File: src/rtl/sys_arr_pkg.sv
// Shared types and constants for the systolic-array job controller.
package sys_arr_pkg;

  localparam int DATA_W = 8;
  localparam int ACC_W  = 16;

  typedef enum logic [2:0] {
    S_IDLE,
    S_CLEAR,
    S_FEED,
    S_CAPTURE,
    S_HOLD
  } ctrl_state_t;

  // Beats needed to push the last skewed operand pair into PE(M-1,M-1).
  function automatic int run_beats(input int m);
    return 3 * m - 2;
  endfunction

endpackage

File: src/rtl/sys_arr_ctrl_if.sv
// Host and array side signals of the controller, bundled.
// slave: controller view; master: host plus array view.
interface sys_arr_ctrl_if
  import sys_arr_pkg::*;
#(
  parameter int M = 3
);

  logic                                 start;
  logic [M-1:0][M-1:0][DATA_W-1:0]      a_mat;
  logic [M-1:0][M-1:0][DATA_W-1:0]      b_mat;
  logic                                 busy;
  logic                                 arr_rst;
  logic                                 arr_vld_in;
  logic                                 arr_rdy_out;
  logic [M-1:0][DATA_W-1:0]             arr_a;
  logic [M-1:0][DATA_W-1:0]             arr_b;
  logic [M-1:0][M-1:0][ACC_W-1:0]       arr_c;
  logic [M-1:0][M-1:0][ACC_W-1:0]       res_c;
  logic                                 res_valid;
  logic                                 res_ready;

  modport slave (
    input  start, a_mat, b_mat, arr_c, res_ready,
    output busy, arr_rst, arr_vld_in, arr_rdy_out, arr_a, arr_b, res_c, res_valid
  );

  modport master (
    output start, a_mat, b_mat, arr_c, res_ready,
    input  busy, arr_rst, arr_vld_in, arr_rdy_out, arr_a, arr_b, res_c, res_valid
  );

endinterface

File: src/rtl/sys_arr_skew.sv
// Diagonal skew mux: lane l carries A[l][t-l] and B[t-l][l] while feeding.
module sys_arr_skew
  import sys_arr_pkg::*;
#(
  parameter int M     = 3,
  parameter int CNT_W = 4
) (
  input  logic [M-1:0][M-1:0][DATA_W-1:0] a_r,
  input  logic [M-1:0][M-1:0][DATA_W-1:0] b_r,
  input  logic [CNT_W-1:0]                t,
  input  logic                            feed_en,
  output logic [M-1:0][DATA_W-1:0]        arr_a,
  output logic [M-1:0][DATA_W-1:0]        arr_b
);

  for (genvar l = 0; l < M; l++) begin : g_lane
    logic [DATA_W-1:0] a_l;
    logic [DATA_W-1:0] b_l;

    // Pick the k with t == l + k; lanes outside their window stay zero.
    always_comb begin
      a_l = '0;
      b_l = '0;
      for (int k = 0; k < M; k++) begin
        if (feed_en && (t == CNT_W'(l + k))) begin
          a_l = a_r[l][k];
          b_l = b_r[k][l];
        end
      end
    end

    assign arr_a[l] = a_l;
    assign arr_b[l] = b_l;
  end

endmodule

File: src/rtl/sys_arr_ctrl.sv
// Job controller for the MxM systolic array: latch operands, clear,
// stream skewed operands, capture C, hold it for the host.
module sys_arr_ctrl
  import sys_arr_pkg::*;
#(
  parameter int M = 3
) (
  input  logic          clk,
  input  logic          rst_n,
  sys_arr_ctrl_if.slave bus
);

  localparam int RUN   = run_beats(M);
  localparam int CNT_W = $clog2(RUN) + 1;

  typedef logic [M-1:0][M-1:0][DATA_W-1:0] opmat_t;
  typedef logic [M-1:0][M-1:0][ACC_W-1:0]  accmat_t;

  ctrl_state_t      state_q, state_d;
  logic [CNT_W-1:0] t_q, t_d;
  opmat_t           a_q, a_d;
  opmat_t           b_q, b_d;
  accmat_t          res_c_q, res_c_d;
  logic             busy_q, busy_d;
  logic             arr_rst_q, arr_rst_d;
  logic             feed_q, feed_d;
  logic             res_valid_q, res_valid_d;

  // Next state; status outputs are decoded from the next state so they
  // come straight out of flops and line up with the state they describe.
  always_comb begin
    state_d = state_q;
    t_d     = t_q;
    a_d     = a_q;
    b_d     = b_q;
    res_c_d = res_c_q;
    unique case (state_q)
      S_IDLE: begin
        if (bus.start) begin
          a_d     = bus.a_mat;
          b_d     = bus.b_mat;
          state_d = S_CLEAR;
        end
      end
      S_CLEAR: begin
        t_d     = '0;
        state_d = S_FEED;
      end
      S_FEED: begin
        if (t_q == CNT_W'(RUN - 1)) begin
          t_d     = '0;
          state_d = S_CAPTURE;
        end else begin
          t_d = t_q + CNT_W'(1);
        end
      end
      S_CAPTURE: begin
        res_c_d = bus.arr_c;
        state_d = S_HOLD;
      end
      S_HOLD: begin
        // A start seen here is dropped: the handshake only returns to IDLE.
        if (bus.res_ready) state_d = S_IDLE;
      end
      default: state_d = S_IDLE;
    endcase
    busy_d      = (state_d != S_IDLE);
    arr_rst_d   = (state_d == S_CLEAR);
    feed_d      = (state_d == S_FEED);
    res_valid_d = (state_d == S_HOLD);
  end

  // State, counter, operand/result registers and registered outputs.
  // arr_rst resets high so the array is held clear until the first edge.
  always_ff @(posedge clk or negedge rst_n) begin
    if (!rst_n) begin
      state_q     <= S_IDLE;
      t_q         <= '0;
      a_q         <= '0;
      b_q         <= '0;
      res_c_q     <= '0;
      busy_q      <= 1'b0;
      arr_rst_q   <= 1'b1;
      feed_q      <= 1'b0;
      res_valid_q <= 1'b0;
    end else begin
      state_q     <= state_d;
      t_q         <= t_d;
      a_q         <= a_d;
      b_q         <= b_d;
      res_c_q     <= res_c_d;
      busy_q      <= busy_d;
      arr_rst_q   <= arr_rst_d;
      feed_q      <= feed_d;
      res_valid_q <= res_valid_d;
    end
  end

  sys_arr_skew #(
    .M     (M),
    .CNT_W (CNT_W)
  ) u_skew (
    .a_r     (a_q),
    .b_r     (b_q),
    .t       (t_q),
    .feed_en (feed_q),
    .arr_a   (bus.arr_a),
    .arr_b   (bus.arr_b)
  );

  assign bus.busy        = busy_q;
  assign bus.arr_rst     = arr_rst_q;
  assign bus.arr_vld_in  = feed_q;
  assign bus.arr_rdy_out = feed_q;
  assign bus.res_c       = res_c_q;
  assign bus.res_valid   = res_valid_q;

endmodule
File: src/flat_wrapper.sv
// flat-port wrapper written by rule: the top's interface ports become plain ports
module sys_arr_ctrl_flat import sys_arr_pkg::*;
#(
  parameter int M = 3
)
  (clk, rst_n, bus_start, bus_a_mat, bus_b_mat, bus_arr_c, bus_res_ready, bus_busy, bus_arr_rst, bus_arr_vld_in, bus_arr_rdy_out, bus_arr_a, bus_arr_b, bus_res_c, bus_res_valid);
  sys_arr_ctrl_if #(.M(M)) bus_i ();
  input  logic clk;
  input  logic rst_n;
  input wire logic [$bits(bus_i.start)-1:0] bus_start;
  input wire logic [$bits(bus_i.a_mat)-1:0] bus_a_mat;
  input wire logic [$bits(bus_i.b_mat)-1:0] bus_b_mat;
  input wire logic [$bits(bus_i.arr_c)-1:0] bus_arr_c;
  input wire logic [$bits(bus_i.res_ready)-1:0] bus_res_ready;
  output wire logic [$bits(bus_i.busy)-1:0] bus_busy;
  output wire logic [$bits(bus_i.arr_rst)-1:0] bus_arr_rst;
  output wire logic [$bits(bus_i.arr_vld_in)-1:0] bus_arr_vld_in;
  output wire logic [$bits(bus_i.arr_rdy_out)-1:0] bus_arr_rdy_out;
  output wire logic [$bits(bus_i.arr_a)-1:0] bus_arr_a;
  output wire logic [$bits(bus_i.arr_b)-1:0] bus_arr_b;
  output wire logic [$bits(bus_i.res_c)-1:0] bus_res_c;
  output wire logic [$bits(bus_i.res_valid)-1:0] bus_res_valid;
  assign bus_i.start = bus_start;
  assign bus_i.a_mat = bus_a_mat;
  assign bus_i.b_mat = bus_b_mat;
  assign bus_i.arr_c = bus_arr_c;
  assign bus_i.res_ready = bus_res_ready;
  assign bus_busy = bus_i.busy;
  assign bus_arr_rst = bus_i.arr_rst;
  assign bus_arr_vld_in = bus_i.arr_vld_in;
  assign bus_arr_rdy_out = bus_i.arr_rdy_out;
  assign bus_arr_a = bus_i.arr_a;
  assign bus_arr_b = bus_i.arr_b;
  assign bus_res_c = bus_i.res_c;
  assign bus_res_valid = bus_i.res_valid;
  sys_arr_ctrl #(.M(M)) u_core (.clk(clk), .rst_n(rst_n), .bus(bus_i));
endmodule
File: config.mk
export PLATFORM = ihp-sg13g2
export DESIGN_NAME = sys_arr_ctrl_flat
export DESIGN_NICKNAME = d
export VERILOG_FILES = /design/src/rtl/sys_arr_pkg.sv /design/src/rtl/sys_arr_ctrl_if.sv /design/src/rtl/sys_arr_skew.sv /design/src/rtl/sys_arr_ctrl.sv /design/src/flat_wrapper.sv
export SDC_FILE = /design/constraint.sdc
export NUM_CORES = 1
export LEC_CHECK = 0
export BUFFER_PORTS_ARGS = -buffer_cell sg13g2_buf_4
export CAP_MARGIN = 20
export CORE_ASPECT_RATIO = 1.25
export CORE_UTILIZATION = 45
export DETAILED_ROUTE_END_ITERATION = 10
export PLACE_DENSITY = 0.76
export SYNTH_ARGS = -nofsm -noshare
export SYNTH_HDL_FRONTEND = slang
export SYNTH_SLANG_ARGS = --single-unit
File: constraint.sdc
create_clock -name clk -period 1.1 [get_ports clk]
set_clock_uncertainty 0.05 [all_clocks]
set_input_delay 0 -clock clk [delete_from_list [all_inputs] [get_ports clk]]
set_output_delay 0 -clock clk [all_outputs]
set_load 0.01 [all_outputs]
==> results.tsv <==
stage	metric	value	unit
synthesis	cells after synthesis	827	
cells_and_area	share of layout cells above drive strength 1	0.395	
worst_setup_path	Critical Path Sink Type	output pin	
cts	worst skew pair latency	300	ps
timing	period utilization	1.30	
outcome	failing checks	negative setup slack	
cts	Clock transition at path regs	30	ps
synthesis	Avg Inst Size Synth	27.0	um^2
worst_setup_path	critical path, cell by cell	nand2b_2 -> buf_8 -> buf_8 -> nor2_2 -> buf_8 -> buf_16 -> a22oi_1 -> o21ai_1 -> buf_4	
routing	DRC errors left	0	
die	Die W	234	um
routing	Routed wire per std cell	42.9	um
global_routing	initial antenna violation count	0	
synthesis	compound-gate portion of the synthesized area	0.0347	
die	n_taps	0	
die	Die Height	284	um
timing	worst hold slack	221	ps
synthesis	number of synthesized register bits	298	
routing	Metal3 routed WL	35200	um
cells_and_area	FF+latch area	14600	um^2
global_routing	vias in the first global route	11700	
synthesis	YS warnings	1	
placement	port buffer count	488	
cells_and_area	diodes inserted	0	
timing	RSZ-0062 raised after global routing	true	
timing	Pins Over Slew Limit	0	
die	core area	48800	um^2
worst_setup_path	Critical Path Most Common Cell	buf_8	
worst_setup_path	WP data required	1050	ps
worst_hold_path	Worst Hold Class	in -> reg	
routing	drt first pass iters	5	
routing	Metal4 WL	3200	um
power	Pwr per Cell Area	1320	nW/um^2
timing	max-fanout violation count	0	
routing	routed vias	11200	
cells_and_area	final non-filler cell total	1812	
synthesis	simple-gate share of the synthesized area	0.0350	
worst_setup_path	crit path kind	reg -> out	
routing	drt total wl	77700	um
power	total power draw	51.9	mW
routing	Initial DRC Count	795	
global_routing	largest net degree at the start of global routing	9	
cells_and_area	final net count	2103	
synthesis	post-synthesis sequential area ratio	0.655	
placement	pre-CTS setup slack	-72.0	ps
synthesis	syn_nets	1119	
timing	final setup fails	53	
synthesis	mux cell area share after synthesis	0.234	
timing	fmax	0.700	GHz
die	# rows	65	
placement	routability cong.	0.593	
die	Starting Density	0.457	
synthesis	Yosys top cell by area	dfrbpq_1	
cts	Clock Path Buffers	3	
synthesis	Syn Std Cell Area	22300	um^2
cells_and_area	fillers	1363	
timing	min cycle time layout	1430	ps
synthesis	Yosys cell types	26	
power	Leakage	1170	nW
worst_setup_path	CP startpoint kind	flip-flop	
worst_setup_path	Worst Path Max Fanout	8	
job	Max-Cap Viols	0	
synthesis	largest family of logic cells by synthesized area	multiplexers	
synthesis	largest cells by area after synthesis	dfrbpq_1 65%, mux2_1 23%, a22oi_1 2.4%, nand2_1 2.1%, buf_8 1.7%	
routing	Metal2 Wirelength	39200	um
timing	slew margin rel.	0.891	
cells_and_area	area taken by multi-input logic gates	6920	um^2
timing	Worst-Margin Slew	273	ps
cts	CTS Sinks	298	
worst_setup_path	CP max stage cell	dfrbpq_1	
worst_setup_path	Max stage delay on crit path	170	ps
timing	Hold Violations, Final	0	
die	Die ar.	66400	um^2
cts	CTS Buf Count	47	
global_routing	GRT Resource Usage Total	0.140	
synthesis	post-synthesis share of cell area spent on xor and xnor gates	0	
cts	H-Tree Depth	3	
worst_setup_path	Crit path max-delay family	buffers and inverters	
global_routing	first-pass GRT wire length	104000	um
power	Peak VDD IR	17.9	mV
die	# IOs	489	
cells_and_area	Synth-to-Final Area Change	75.9	%
synthesis	post-synth top area share	0.655	
routing	Vias/cell	6.16	
cts	CTS tree	built	
timing	setup ws final	-329	ps
cts	Root Driver	buf_8	
placement	placed insts	1429	
cells_and_area	Final Util	0.803	
global_routing	Congestion Overflow GR	0	
worst_setup_path	Bufs and invs on worst path	5	
outcome	outcome	finished, violations left	
worst_setup_path	WP data arrival	1380	ps
placement	DPL Wire Length	45600	um
routing	antenna viol nets, final	0	
==> final cells by class <==
cell class                 instances  share of cell area
clock buffer                      50              0.0528
inverter                          21             0.00301
multi-input combinational        456               0.176
sequential                       298               0.372
timing repair buffer             987               0.395
==> sequential cells by signal (all words and copies together) (netlist names) <==
register	count
u_core.t_q	4
u_core.bus.busy	1
u_core.bus.res_c	144
u_core.bus.res_valid	1
u_core.a_q	72
u_core.bus.arr_rst	1
u_core.bus.arr_rdy_out	1
u_core.state_q	2
u_core.b_q	72
==> layout by cell type, fill, tap and decap left out, types with 2 or more instances in the layout <==
cell type      netlist  final
buf_1                3     81
o21ai_1             20     20
nor4_2               3      3
buf_8               16     66
buf_16               0     71
mux2_1             288    288
nand3b_1             2      2
inv_2                2      2
inv_1               19     19
or2_1                3      3
buf_2               15     38
buf_4               18    490
dfrbpq_2             0      3
a21oi_1              4      3
a22oi_1             50     50
nor2_2               2      2
nand3_1              2      2
nand2b_1             6      5
dlygate4sd3_1        0    291
nand2_2              2     36
dfrbpq_1           298    295
nand2_1             66     32
==> logic make-up (layout without fill, tap and decap cells) <==
logic type	after synthesis	count (layout)
AOI/OAI and AO/OA	75	75
buffers and inverters	73	1058
and+or+nand+nor	93	93
DFF	298	298
muxes	288	288
==> worst min-delay path: stages <==
cell and delay (ps):
dlygate4sd3_1 360, buf_4 80, mux2_1 100
==> through the flow <==
stage / area [um^2] / setup TNS, ps
after floorplan: 22300 / 0
after global placement: 30500 / -396
after detailed placement: 30500 / -1460
after CTS: 38000 / -14010
after global routing: 39200 / -22110
final: 39200 / -11960
==> final timing paths <==
kind | to | cells after the start | slack (ps) | startpoint
max | bus_arr_a[22] | 9 | -330 | u_core.t_q[3]
min in group asynchronous | u_core.bus.res_c[137] | 2 | 290 | rst_n
min | u_core.bus.res_c[138] | 3 | 220 | bus_arr_c[138]
min reg2reg | u_core.a_q[44] | 1 | 260 | u_core.a_q[44]
max reg2reg | u_core.a_q[60] | 7 | -10 | u_core.state_q[1]
max in group asynchronous | u_core.b_q[54] | 5 | 200 | rst_n
==> timing repair <==
item | in CTS | in global routing
hold buffers | 291 | 0
gates resized for setup | 64 | 117
hold endpoints to repair | 295 | 0
setup buffers | 27 | 22
setup endpoints to repair | 169 | 269
pin swaps | 12 | 40
==> metal layers <==
layer | vias up | share of wire | track usage
Metal1 | 5167 | - | -
Metal2 | 5578 | 0.50 | 0.334
Metal3 | 414 | 0.45 | 0.229
Metal4 | 6 | 0.041 | 0.00493
Metal5 | - | 0.0014 | 0.000210
==> synth_stat cells (all sizes together) <==
master	number
a21o	1
a21oi	4
a22oi	50
and2	1
buf	52
dfrbpq	298
inv	21
mux2	288
nand2	68
nand2b	6
nand3	2
nand3b	2
nand4	1
nor2	3
nor2b	2
nor3	2
nor4	3
o21ai	20
or2	3
==> report_power, final <==
group | total [mW] | switching, mW | internal (mW)
clock network | 9.39 | 3.39 | 6.00
registers | 24.7 | 2.54 | 22.2
logic | 17.8 | 6.66 | 11.1
Note: power is estimated with default switching activity, not from simulation.
